===== src/rtl/stack_pkg.sv =====
// Shared definitions for the stack engine: command opcodes and controller states.
package stack_pkg;

    localparam logic [1:0] OP_NOP     = 2'b00;
    localparam logic [1:0] OP_PUSH    = 2'b01;
    localparam logic [1:0] OP_POP     = 2'b10;
    localparam logic [1:0] OP_REPLACE = 2'b11;

    typedef enum logic [2:0] {
        ST_IDLE      = 3'd0,
        ST_PUSH      = 3'd1,
        ST_POP       = 3'd2,
        ST_REPLACE   = 3'd3,
        ST_OVERFLOW  = 3'd4,
        ST_UNDERFLOW = 3'd5
    } state_t;

endpackage


===== src/rtl/stack_mem.sv =====
// Stack storage: one synchronous write port, two asynchronous read ports, no reset.
module stack_mem #(
    parameter int WIDTH = 8,
    parameter int DEPTH = 8,
    parameter int AW    = 4
) (
    input  logic             clk,
    input  logic             we,
    input  logic [AW-1:0]    waddr,
    input  logic [WIDTH-1:0] wdata,
    input  logic [AW-1:0]    raddr_a,
    output logic [WIDTH-1:0] rdata_a,
    input  logic [AW-1:0]    raddr_b,
    output logic [WIDTH-1:0] rdata_b
);

    logic [WIDTH-1:0] mem [DEPTH];

    // Each entry owns its register so addresses wider than the array need no slicing.
    generate
        for (genvar gi = 0; gi < DEPTH; gi++) begin : g_entry
            logic [WIDTH-1:0] entry_reg;
            always_ff @(posedge clk) begin
                if (we && (waddr == AW'(gi))) begin
                    entry_reg <= wdata;
                end
            end
            assign mem[gi] = entry_reg;
        end
    endgenerate

    // Out-of-range addresses (e.g. count-1 when empty) read as zero.
    always_comb begin
        rdata_a = '0;
        rdata_b = '0;
        for (int i = 0; i < DEPTH; i++) begin
            if (raddr_a == AW'(i)) rdata_a = mem[i];
            if (raddr_b == AW'(i)) rdata_b = mem[i];
        end
    end

endmodule


===== src/rtl/stack_engine.sv =====
// LIFO stack controller: command handshake, two-cycle op FSM, count tracking and error flags.
module stack_engine
    import stack_pkg::*;
#(
    parameter int WIDTH = 8,
    parameter int DEPTH = 8,
    parameter int CNT_W = $clog2(DEPTH + 1)
) (
    input  logic             clk,
    input  logic             reset,
    input  logic             clear,
    input  logic             cmd_valid,
    output logic             cmd_ready,
    input  logic [1:0]       cmd_op,
    input  logic [WIDTH-1:0] wr_data,
    output logic             done,
    output logic [WIDTH-1:0] pop_data,
    output logic [WIDTH-1:0] top_data,
    output logic [CNT_W-1:0] count,
    output logic             full,
    output logic             empty,
    output logic             overflow,
    output logic             underflow,
    output logic             err_sticky
);

    localparam logic [CNT_W-1:0] DEPTH_C = CNT_W'(DEPTH);
    localparam logic [CNT_W-1:0] ONE_C   = CNT_W'(1);

    state_t           state_reg, state_next;
    logic [CNT_W-1:0] count_reg;
    logic [CNT_W-1:0] count_m1;
    logic [WIDTH-1:0] data_reg;
    logic [WIDTH-1:0] pop_data_reg;
    logic             err_reg;
    logic             accept;
    logic             is_pop_like;
    logic             mem_we;
    logic [CNT_W-1:0] mem_waddr;
    logic [WIDTH-1:0] rd_top;
    logic [WIDTH-1:0] rd_pop;

    assign count_m1    = count_reg - ONE_C;
    assign full        = (count_reg == DEPTH_C);
    assign empty       = (count_reg == '0);
    assign count       = count_reg;
    assign top_data    = empty ? '0 : rd_top;
    assign pop_data    = pop_data_reg;
    assign err_sticky  = err_reg;
    assign cmd_ready   = (state_reg == ST_IDLE);

    // clear outranks any command presented in the same cycle
    assign accept      = cmd_ready && cmd_valid && (cmd_op != OP_NOP) && !clear;
    assign is_pop_like = (cmd_op == OP_POP) || (cmd_op == OP_REPLACE);

    // Pulses are suppressed while clear aborts the in-flight op.
    assign done      = !clear && ((state_reg == ST_PUSH) || (state_reg == ST_POP) ||
                                  (state_reg == ST_REPLACE));
    assign overflow  = !clear && (state_reg == ST_OVERFLOW);
    assign underflow = !clear && (state_reg == ST_UNDERFLOW);

    always_comb begin
        state_next = ST_IDLE;
        if (accept) begin
            case (cmd_op)
                OP_PUSH:    state_next = full  ? ST_OVERFLOW  : ST_PUSH;
                OP_POP:     state_next = empty ? ST_UNDERFLOW : ST_POP;
                OP_REPLACE: state_next = empty ? ST_UNDERFLOW : ST_REPLACE;
                default:    state_next = ST_IDLE;
            endcase
        end
    end

    assign mem_we    = !reset && !clear &&
                       ((state_reg == ST_PUSH) || (state_reg == ST_REPLACE));
    assign mem_waddr = (state_reg == ST_PUSH) ? count_reg : count_m1;

    stack_mem #(
        .WIDTH (WIDTH),
        .DEPTH (DEPTH),
        .AW    (CNT_W)
    ) u_mem (
        .clk     (clk),
        .we      (mem_we),
        .waddr   (mem_waddr),
        .wdata   (data_reg),
        .raddr_a (count_m1),
        .rdata_a (rd_top),
        .raddr_b (count_m1),
        .rdata_b (rd_pop)
    );

    always_ff @(posedge clk) begin
        if (reset) begin
            state_reg    <= ST_IDLE;
            count_reg    <= '0;
            err_reg      <= 1'b0;
            pop_data_reg <= '0;
            data_reg     <= '0;
        end else if (clear) begin
            state_reg <= ST_IDLE;
            count_reg <= '0;
            err_reg   <= 1'b0;
        end else begin
            state_reg <= state_next;
            if (accept) begin
                data_reg <= wr_data;
            end
            if (accept && is_pop_like && !empty) begin
                pop_data_reg <= rd_pop;
            end
            case (state_reg)
                ST_PUSH:      count_reg <= count_reg + ONE_C;
                ST_POP:       count_reg <= count_m1;
                ST_OVERFLOW,
                ST_UNDERFLOW: err_reg   <= 1'b1;
                default:      ;
            endcase
        end
    end

endmodule

===== config.mk =====
export PLATFORM = ihp-sg13g2
export DESIGN_NAME = stack_engine
export DESIGN_NICKNAME = d
export VERILOG_FILES = /design/src/rtl/stack_pkg.sv /design/src/rtl/stack_mem.sv /design/src/rtl/stack_engine.sv
export SDC_FILE = /design/constraint.sdc
export NUM_CORES = 1
export LEC_CHECK = 0
export BUFFER_PORTS_ARGS = -buffer_cell sg13g2_buf_2
export CORE_MARGIN = 30
export CORE_UTILIZATION = 60
export CTS_CLUSTER_SIZE = 7
export DETAILED_ROUTE_END_ITERATION = 6
export PLACE_DENSITY_LB_ADDON = 0.08
export RECOVER_POWER = 50
export REMOVE_ABC_BUFFERS = 1
export SLEW_MARGIN = 20
export SYNTH_ARGS = -nofsm -noshare
export SYNTH_HDL_FRONTEND = slang
export SYNTH_SLANG_ARGS = --single-unit

===== constraint.sdc =====
create_clock -name clk -period 3.4 [get_ports clk]
set_clock_uncertainty 0.1 [all_clocks]
set_input_delay 0.34 -clock clk [delete_from_list [all_inputs] [get_ports clk]]
set_output_delay 0.34 -clock clk [all_outputs]
set_load 0.02 [all_outputs]

# == Yosys cells after proc, flatten, opt, wreduce, memory -nomap -nowiden ==
# Cells that the tools add are included.
# totals
regBits,88
in_bits,14
output_inout_bits,27
word_cells,91
# op_classes
n_addsub,2
eq_ne,23
n_mux,15
bitwise,2
n_reduce_logical,36
# op_table
op,count
$mux W8,9
$eq A4 B3 Y1 const B,8
$logic_and A1 B1 Y1,18
$eq A4 B2 Y1 const B,4
$logic_not A4 Y1,3
$mux W3,3
$pmux W3 S3,1
$eq A4 B1 Y1 const B,2
$pmux W4 S2,1
$eq A3 B2 Y1 const B,2
$eq A3 B3 Y1 const B,2
$add A4 B1 Y4 const B,1
$eq A2 B2 Y1 const B,2
$eq A4 B4 Y1 const B,1
$logic_or A1 B1 Y1,4
$mux W4,1
$reduce_and A2 Y1,2
$reduce_bool A2 Y1,2
$reduce_or A2 Y1,2
$sub A4 B1 Y4 const B,1
$eq A3 B1 Y1 const B,1
$logic_not A1 Y1,3
$logic_not A3 Y1,1
$reduce_or A3 Y1,1
2 further kinds,3

# == Logic depth before layout (Yosys ltp) ==
# Gate-level depths: netlist of run 1.
# logic_depth
word_depth,11
mapped_depth,8
ltp_nobuf,5

# == Hierarchy ==
# From an unflattened synthesis of run 1, not the netlist that was laid out.
# hier_totals
cells_unflattened,456
area_unflattened_um2,9095.9
# modules_own_cells
module,n_inst,cells_each,area_per_inst_um2,seq_area_each_um2
stack_mem,1,312,6523.1,3135.3
stack_engine,1,144,2572.8,1175.7

# == Worst setup path before layout of run 1 ==
# No wires, ideal clock.
# synth_path
path_kind,flip-flop to output port
startpoint,"register count_reg[1], in the netlist count[1]"
endpoint,output top_data[5]
t_arrival_ps,1127
required_time_ps,2960
path_slack_ps,1833
stages_incl_launch_ff,6
n_path_buf,2
cell_sequence,dfrbpq_1 buf_4 buf_1 mux4_1 a221oi_1 inv_1
# synth_between
elab_chain_cells,11
word_cells_on_any_way,19
cone_classes,1 x add/sub; 7 x eq/ne; 9 x mux; 2 x reduce/logical
# synth_lines
item,line_no,source
"start, declared",stack_engine.sv:31,logic [CNT_W-1:0] count_reg;
"start signal, assigned",stack_engine.sv:113,ST_PUSH: count_reg <= count_reg + ONE_C;
"start signal, assigned",stack_engine.sv:114,ST_POP: count_reg <= count_m1;
$sub A4 B1 Y4,stack_engine.sv:43,assign count_m1 = count_reg - ONE_C;
$logic_not A4 Y1,stack_mem.sv:37,if (raddr_a == AW'(i)) rdata_a = mem[i];
$mux W8 (8 in series),stack_mem.sv:37,
$mux W8 *,stack_engine.sv:47,assign top_data = empty ? '0 : rd_top;
"end, declared",stack_engine.sv:18,"output logic [WIDTH-1:0] top_data,"
# Mark *: on every way between the ends. The rest lies on a longest branch, timed or not.

# == Worst setup path in the final report of run 1 ==
# layout_path
startpoint,"register count_reg[1], in the netlist count[1]"
endpoint,output top_data[6]
# The elaborated chain is that of the path after synthesis.

==> results.sh, run 1 <==
export IMPL_status="finished, violations left"
export IMPL_violations="max-fanout violations"
export IMPL_pre_cts_slack_ns=1.43
export IMPL_min_path_type="input port to flip-flop"
export IMPL_grt_use_total_pct=6.62
export IMPL_fp_dieArea_um2=31100
export IMPL_n_fill_cell=593
export IMPL_max_clock_freq_mhz=440
export IMPL_holdBufCountCts=0
export IMPL_cts_htree_levels=4
export IMPL_start_kind="flip-flop"
export IMPL_drive_above_1_share_pct=7.79
export IMPL_worst_path_max_delay_cell="buf_1"
export IMPL_yosys_area_top_type="dfrbpq_1"
export IMPL_die_h_um=176
export IMPL_fin_tns_setup_ns=0
export IMPL_crit_top_cell="buf_1"
export IMPL_crit_fanout=8
export IMPL_gr_total_overflow=0
export IMPL_hpwl_um=11600
export IMPL_reg2reg_to="u_mem.g_entry[7].entry_reg[2]"
export IMPL_n_antenna_cell=0
export IMPL_yosysWarnings=1
export IMPL_drc_errors=0
export IMPL_cts_tree="done"
export IMPL_grt_max_degree=17
export IMPL_rows=30
export IMPL_fin_util_pct=70.8
export IMPL_rrSetupSlack_ns=1.43
export IMPL_drt_iter0_markers=177
export IMPL_clk_pin_slew_worst_paths_ns=0.03
export IMPL_reg2reg_depth=6
export IMPL_irDropWorstVdd_mv=2.35
export IMPL_area_delta_synth_final_pct=14.3
export IMPL_ys_seq_area_share_pct=53.1
export IMPL_ant_nets=0
export IMPL_avgRoutedWirePerCell_um=27.0
export IMPL_setup_ws_ns=1.13
export IMPL_drv_fanout=1
export IMPL_cts_sinks=88
export IMPL_synth_seq_cells=88
export IMPL_ys_top_cells_by_area="dfrbpq_1, mux2_1, nand3_1"
export IMPL_synth_area_um2=8120
export IMPL_p_leak_nw=289
export IMPL_hold_end="data_reg[4]"
export IMPL_worstSetupEndpointType="output pin"
export IMPL_worstSkewPairLatency_ns=0.33
export IMPL_final_area_um2=9290
export IMPL_r2r_start="count[3]"
export IMPL_start_util_pct=61.9
export IMPL_grt_pass1_wl_um=23000
export IMPL_cap_viol_max_count=0
export IMPL_worstMarginPinSlew_ns=0.722
export IMPL_setup_viol=0
export IMPL_cts_root_buf="buf_4"
export IMPL_max_stage_delay_ns=0.21
export IMPL_slew_headroom_pct=71.2
export IMPL_grt_pass1_vias=3288
export IMPL_io_pins=41
export IMPL_antenna_found_initial=0
export IMPL_hold_slack_ns=0.0778
export IMPL_arrival_ns=1.83
export IMPL_dr_pass1_iters=4
export IMPL_synth_flop_cell="dfrbpq_1"
export IMPL_path_cells="buf_1 > buf_1 > buf_1 > mux2_1 > nand3_1 > nand3_1 > nor2_1 > inv_1 > buf_2"
export IMPL_syn_avg_cell_area_um2=20.0
export IMPL_dr_wl_metal4_um=639
export IMPL_clock_path_buffers=2
export IMPL_netlist_instances=407
export IMPL_viasPerCell=5.69
export IMPL_final_nets=560
export IMPL_period_minus_slack_ns=2.27
export IMPL_powerDensity_nw_per_um2=225
export IMPL_hold_depth=3
export IMPL_worstSetupPathType="flip-flop to output pin"
export IMPL_fp_dieW_um=176
export IMPL_largest_reg_flops=64
export IMPL_synthDistinctLibCells=31
export IMPL_cts_setup_buffers=0
export IMPL_wirelength_um=14900
export IMPL_netlist_area_leader_share_pct=53.1
export IMPL_drt_metal2_wl_um=7700
export IMPL_hold_start="wr_data[4]"
export IMPL_numCtsBuffers=17
export IMPL_port_buffers=40
export IMPL_route_vias_total=3141
export IMPL_slew_viol_final=0
export IMPL_place_gp_congestion=0.499
export IMPL_post_cts_resized=0
export IMPL_final_hold_viol_count=0
export IMPL_critPathRequiredTime_ns=2.96
export IMPL_tap_cells=0
export IMPL_metal3_length_um=6550
export IMPL_rsz0062_at_grt="false"
export IMPL_dpl_cell_area_um2=8900
export IMPL_coreArea_um2=13100
export IMPL_period_share_pct=66.9
[synthesized netlist by cell type (6+ instances only)]
cell	instances
dfrbpq_1	88
mux2_1	80
nand3_1	33
a21oi_1	23
nor2_1	20
buf_1	17
o21ai_1	17
inv_1	15
nand2_1	14
nand2b_1	13
nor2b_1	13
a22oi_1	11
buf_4	10
buf_2	8
and2_1	7
xnor2_1	6
[worst max path at each step]
stage | startpoint | to | slack, ns
floorplan | count[1] | u_mem.g_entry[7].entry_reg[0] | 1.49
global placement | count[1] | top_data[6] | 1.46
detailed placement | count[3] | u_mem.g_entry[7].entry_reg[2] | 1.43
CTS | count[1] | top_data[6] | 1.10
global route | count[1] | top_data[6] | 0.96
finish | count[1] | top_data[6] | 1.13
[cells in the final DEF (no fill, tap or decap), types with 7 or more instances in the layout]
master and n:
nor2b_1 13, nand2_1 14, o21ai_1 17, inv_1 23, nor2_1 21, buf_2 21, tiehi 88, buf_8 16
buf_1 52, a22oi_1 11, nand2b_1 13, nand3_1 33, and2_1 7, a21oi_1 23, dfrbpq_1 88, mux2_1 80
[layer usage]
layer   vias up  share of wire (%)  global-route usage [%]
Metal1     1675                  -                       -
Metal2     1387                 52                    16.6
Metal3       77                 44                    10.5
Metal4        2                4.3                  0.0287
Metal5        -               0.20                       0
[worst max-delay path, delay by kind of cell (launching register included)]
kind | cells | cell delay (ns)
AND/OR/NAND/NOR | 3 | 0.34
multiplexers | 1 | 0.20
buffers and inverters | 5 | 0.77
flip-flops | 1 | 0.20
[power breakdown]
group          total (W)  internal [W]  switching [W]
Clock           0.000624      0.000361       0.000262
Combinational  0.0000533     0.0000164      0.0000369
Sequential       0.00141       0.00141     0.00000215
[per-stage QoR]
stage | cells | total power, W
2_1_floorplan | 454 | 0.00145
3_3_place_gp | 527 | 0.00148
3_5_place_dp | 527 | 0.00148
4_1_cts | 552 | 0.00210
5_1_grt | 552 | 0.00214
6_report | 552 | 0.00209
[area by class of cell]
class | instances | area [um2] | area share, %
flip-flops and latches | 88 | 4310 | 46.4
multi-input cells | 263 | 3250 | 35.0
tie cells | 88 | 639 | 6.88
repair buffers | 73 | 568 | 6.11
clock buffers | 17 | 392 | 4.22
inverters | 15 | 81.6 | 0.879
clock inverters | 8 | 43.5 | 0.469
[cells by family (layout without fill, tap and decap cells)]
group                     after synthesis  in the layout  synth area share (%)
other                                   1             88                0.0894
xor gates and xnor gates                7              7                  1.25
muxes                                  83             83                  19.3
AOI/OAI and AO/OA                      53             53                  6.29
DFF                                    88             88                  53.1
buffers and inverters                  55            113                  6.66
and+or+nand+nor                       120            120                  13.4
No activity file was read; power rests on OpenSTA's default activity.
==> run 2: changes to the inputs <==
CORE_UTILIZATION = 59   (was 60)
clock period = 2.3 ns   (was 3.4 ns; I/O delays follow)
==> results.sh, run 2 (synthesis results as in run 1) <==
export IMPL_grt_pass1_vias=3357
export IMPL_seq_power_share_pct=67.4
export IMPL_worstSetupEndpointType="output pin"
export IMPL_grt_max_degree=17
export IMPL_rrSetupSlack_ns=0.51
export IMPL_drt_iter0_markers=157
export IMPL_post_cts_resized=0
export IMPL_n_antenna_cell=0
export IMPL_intPower_w=0.00265
export IMPL_worst_path_max_delay_cell="nor2b_1"
export IMPL_power_switching_w=0.000444
export IMPL_worstSetupPathType="flip-flop to output pin"
export IMPL_fin_util_pct=71.6
export IMPL_dr_pass1_iters=4
export IMPL_wirelength_um=14600
export IMPL_drt_metal2_wl_um=7650
export IMPL_area_delta_synth_final_pct=16.5
export IMPL_drive_above_1_share_pct=7.76
export IMPL_period_share_pct=88.3
export IMPL_cap_viol_max_count=0
export IMPL_reg2reg_depth=6
export IMPL_worstMarginPinSlew_ns=0.535
export IMPL_fp_dieArea_um2=31400
export IMPL_cts_setup_buffers=0
export IMPL_placed_cells_incl_taps=533
export IMPL_gr_total_overflow=0
export IMPL_port_buffers=40
export IMPL_antenna_found_initial=0
export IMPL_rows=30
export IMPL_start_kind="flip-flop"
export IMPL_largest_reg_flops=64
export IMPL_viasPerCell=5.73
export IMPL_start_util_pct=61.4
export IMPL_crit_fanout=8
export IMPL_clock_path_buffers=2
export IMPL_multi_input_area_um2=3240
export IMPL_slew_headroom_pct=78.7
export IMPL_tap_cells=0
export IMPL_total_power_w=0.00309
export IMPL_setup_viol=0
export IMPL_drc_errors=0
export IMPL_die_h_um=177
export IMPL_powerDensity_nw_per_um2=327
export IMPL_grt_use_total_pct=6.52
export IMPL_cts_htree_levels=4
export IMPL_cts_sinks=88
export IMPL_final_hold_viol_count=0
export IMPL_reg2reg_to="u_mem.g_entry[4].entry_reg[1]"
export IMPL_hpwl_um=11300
export IMPL_max_stage_delay_ns=0.35
export IMPL_path_cells="buf_1 > nor2b_1 > nand2b_1 > o21ai_1 > nor2_1 > inv_1 > buf_2"
export IMPL_io_pins=41
export IMPL_status="finished, violations left"
export IMPL_setup_ws_ns=0.270
export IMPL_fp_dieW_um=177
export IMPL_avgRoutedWirePerCell_um=25.8
export IMPL_pwr_share_comb_pct=2.9
export IMPL_min_path_type="input port to flip-flop"
export IMPL_final_nets=575
export IMPL_critPathRequiredTime_ns=1.97
export IMPL_worstSkewPairLatency_ns=0.33
export IMPL_drv_fanout=1
export IMPL_route_vias_total=3248
export IMPL_ant_nets=0
export IMPL_slew_viol_final=0
export IMPL_mostFrequentLayoutCells="dfrbpq_1, tiehi, mux2_1"
export IMPL_area_sequential_um2=4310
export IMPL_clk_pin_slew_worst_paths_ns=0.04
export IMPL_max_clock_freq_mhz=493
export IMPL_hold_start="cmd_valid"
export IMPL_cts_tree="done"
export IMPL_p_leak_nw=282
export IMPL_numCtsBuffers=17
export IMPL_hold_depth=3
export IMPL_hold_end="state_reg[2]"
export IMPL_fin_tns_setup_ns=0
export IMPL_irDropWorstVdd_mv=3.92
export IMPL_period_minus_slack_ns=2.03
export IMPL_n_fill_cell=621
export IMPL_arrival_ns=1.70
export IMPL_finalNonFillerCells=567
export IMPL_violations="max-fanout violations"
export IMPL_metal3_length_um=6700
export IMPL_grt_pass1_wl_um=22800
export IMPL_cts_root_buf="buf_4"
export IMPL_place_gp_congestion=0.504
export IMPL_r2r_start="state_reg[0]"
export IMPL_dr_wl_metal4_um=289
export IMPL_pre_cts_slack_ns=0.597
export IMPL_p_clk_share_pct=29.8
export IMPL_switching_share_pct=14.4
export IMPL_coreArea_um2=13200
export IMPL_rsz0062_at_grt="false"
==> run 2: cell types whose count changed in the layout (fill, tap and decap cells not counted), sizes merged <==
cell	previous run	this run
dlygate4sd3	0	9
buf	90	96
==> run 2: worst max-delay path, delay by kind of cell, from the launching register on <==
family,cells,cell delay [ns]
and+or+nand+nor,3,0.67
AOI/OAI and AO/OA,1,0.14
DFF,1,0.23
buffers and inverters,3,0.32
==> run 2: final cells by class <==
cell class	count	area share, %
clock buffer	17	4.14
clock inverter	8	0.460
inverter	15	0.863
multi-input combinational	263	34.2
sequential	88	45.5
tie	88	6.75
timing repair buffer	88	8.07
==> run 2: routing by layer <==
metal	vias to the layer above	part of all wire, %	track usage, %
Metal1	1707	-	-
Metal2	1486	52	15.9
Metal3	55	46	10.7
Metal4	0	2.0	0.0283
Metal5	-	0	0
==> run 2: stage by stage <==
stage | instance area (um2) | hold WS (ns)
after global routing | 9470 | 0.0109
after detailed placement | 8940 | 0.189
after global placement | 8940 | 0.187
after CTS | 9510 | 0.00371
after floorplan | 8300 | 0.183
final | 9470 | 0.0330
==> run 2: worst max-delay path by stage <==
| stage | start | endpoint | cells after the start |
|---|---|---|---|
| after floorplan | count[1] | u_mem.g_entry[7].entry_reg[0] | 5 |
| after global placement | state_reg[0] | u_mem.g_entry[0].entry_reg[0] | 6 |
| after detailed placement | state_reg[0] | u_mem.g_entry[4].entry_reg[1] | 6 |
| after CTS | count[0] | top_data[2] | 7 |
| after global routing | count[0] | top_data[2] | 7 |
| final | count[0] | top_data[6] | 7 |
==> run 2: power by group through the flow <==
stage,clock network [W],registers (W),logic [W]
2_1_floorplan,0,0.00211,0.0000397
3_3_place_gp,0,0.00211,0.0000753
3_5_place_dp,0,0.00211,0.0000768
4_1_cts,0.000939,0.00208,0.0000852
5_1_grt,0.000992,0.00208,0.0000998
6_report,0.000920,0.00208,0.0000888
==> run 2: timing repair <==
item	4_1_cts	5_1_grt
hold endpoints to repair	8	1
setup endpoints to repair	0	0
hold buffers	8	1
==> run 3: changes to the inputs <==
CELL_PAD_IN_SITES_DETAIL_PLACEMENT = 1   (was unset)
CELL_PAD_IN_SITES_GLOBAL_PLACEMENT = 2   (was unset)
CORE_UTILIZATION = 42   (was 59)
==> results.sh, run 3 (synthesis results as in run 1) <==
export IMPL_grt_pass1_vias=3571
export IMPL_arrival_ns=1.66
export IMPL_cts_sinks=88
export IMPL_slew_headroom_pct=85.9
export IMPL_largest_reg_flops=64
export IMPL_start_util_pct=43.0
export IMPL_mostFrequentLayoutCells="dfrbpq_1, tiehi, mux2_1"
export IMPL_ant_nets=0
export IMPL_hold_slack_ns=0.0175
export IMPL_endpoint="top_data[5]"
export IMPL_drv_fanout=1
export IMPL_coreArea_um2=18900
export IMPL_place_gp_congestion=0.514
export IMPL_critPathRequiredTime_ns=1.97
export IMPL_p_leak_nw=572
export IMPL_dr_wl_metal4_um=210
export IMPL_setup_ws_ns=0.305
export IMPL_pre_cts_slack_ns=0.589
export IMPL_grt_use_total_pct=5.68
export IMPL_final_nets=578
export IMPL_reg2reg_to="data_reg[3]"
export IMPL_final_hold_viol_count=0
export IMPL_crit_fanout=8
export IMPL_avgRoutedWirePerCell_um=28.5
export IMPL_drc_errors=0
export IMPL_highest_layer="Metal4"
export IMPL_metal3_length_um=8100
export IMPL_numCtsBuffers=17
export IMPL_fp_dieW_um=199
export IMPL_rrSetupSlack_ns=0.45
export IMPL_hpwl_um=12400
export IMPL_post_cts_resized=0
export IMPL_fin_tns_setup_ns=0
export IMPL_rsz0062_at_grt="false"
export IMPL_cts_htree_levels=4
export IMPL_reg2reg_depth=8
export IMPL_route_vias_total=3208
export IMPL_cts_root_buf="buf_8"
export IMPL_rows=36
export IMPL_period_share_pct=86.7
export IMPL_start_kind="flip-flop"
export IMPL_worstMarginPinSlew_ns=0.355
export IMPL_cts_setup_buffers=0
export IMPL_die_h_um=199
export IMPL_cp_startpoint="count[2]"
export IMPL_cap_viol_max_count=0
export IMPL_irDropWorstVdd_mv=3.22
export IMPL_clk_pin_slew_worst_paths_ns=0.03
export IMPL_worstSkewPairLatency_ns=0.30
export IMPL_n_antenna_cell=0
export IMPL_fp_dieArea_um2=39600
export IMPL_grt_pass1_wl_um=24800
export IMPL_tap_cells=0
export IMPL_dr_pass1_iters=4
export IMPL_worstSetupEndpointType="output pin"
export IMPL_finalNonFillerCells=570
export IMPL_area_delta_synth_final_pct=21.1
export IMPL_r2r_start="state_reg[1]"
export IMPL_drt_metal2_wl_um=7940
export IMPL_min_path_type="input port to flip-flop"
export IMPL_drt_iter0_markers=109
export IMPL_grt_max_degree=17
export IMPL_setup_viol=0
export IMPL_max_clock_freq_mhz=501
export IMPL_drive_above_1_share_pct=7.54
export IMPL_status="finished, violations left"
export IMPL_gr_total_overflow=0
export IMPL_powerDensity_nw_per_um2=378
export IMPL_io_pins=41
export IMPL_violations="max-fanout violations"
export IMPL_clock_path_buffers=2
export IMPL_cts_tree="done"
export IMPL_slew_viol_final=0
export IMPL_period_minus_slack_ns=1.99
export IMPL_placed_cells_incl_taps=537
export IMPL_port_buffers=40
export IMPL_viasPerCell=5.63
export IMPL_antenna_found_initial=0
export IMPL_holdBufCountCts=4
export IMPL_worstSetupPathType="flip-flop to output pin"
export IMPL_wirelength_um=16200
-- run 3: cell types whose count changed in the layout (fill, tap and decap cells not counted), sizes merged --
cell,previous run,this run
dlygate4sd3,9,8
buf,96,100
-- run 3: worst min path at each step --
stage                  endpoint  slack (ns)  depth (start not counted)       start
floorplan           data_reg[0]        0.18                          1       reset
global placement     err_sticky        0.18                          2  err_sticky
detailed placement   err_sticky        0.18                          2  err_sticky
CTS                 data_reg[1]       0.005                          3  wr_data[1]
global route        data_reg[5]      0.0001                          3  wr_data[5]
finish              data_reg[5]        0.02                          3  wr_data[5]
-- run 3: per-layer routing --
metal,vias up,GRT usage (%)
Metal2,1475,12.8
Metal5,-,0
Metal3,26,10.2
Metal1,1707,-
Metal4,0,0
-- run 3: layout make-up --
cell class,count,area [um2]
clock inverter,8,43.5
multi-input combinational,263,3230
inverter,15,81.6
clock buffer,17,749
tie,88,639
fill,1216,9040
timing repair buffer,91,784
sequential,88,4310
-- run 3: stage by stage --
| stage | power, W | util [%] | area [um2] |
|---|---|---|---|
| global route | 0.00381 | 52.1 | 9840 |
| finish | 0.00372 | 52.1 | 9840 |
| CTS | 0.00374 | 52.1 | 9840 |
| global placement | 0.00218 | 47.6 | 8980 |
| floorplan | 0.00215 | - | 8300 |
| detailed placement | 0.00218 | 47.6 | 8980 |
-- run 3: worst max-delay path: stages, from the launching register on --
cell and delay (ns):
dfrbpq_1 0.28, buf_1 0.24, nor2b_1 0.20, a22oi_1 0.13, inv_1 0.06, a221oi_1 0.25
inv_1 0.08, buf_2 0.11
-- run 3: report_power, final --
group	internal (W)	total, W	switching, W
registers	0.00208	0.00209	0.00000350
logic	0.0000309	0.0000862	0.0000553
clock network	0.00105	0.00155	0.000496
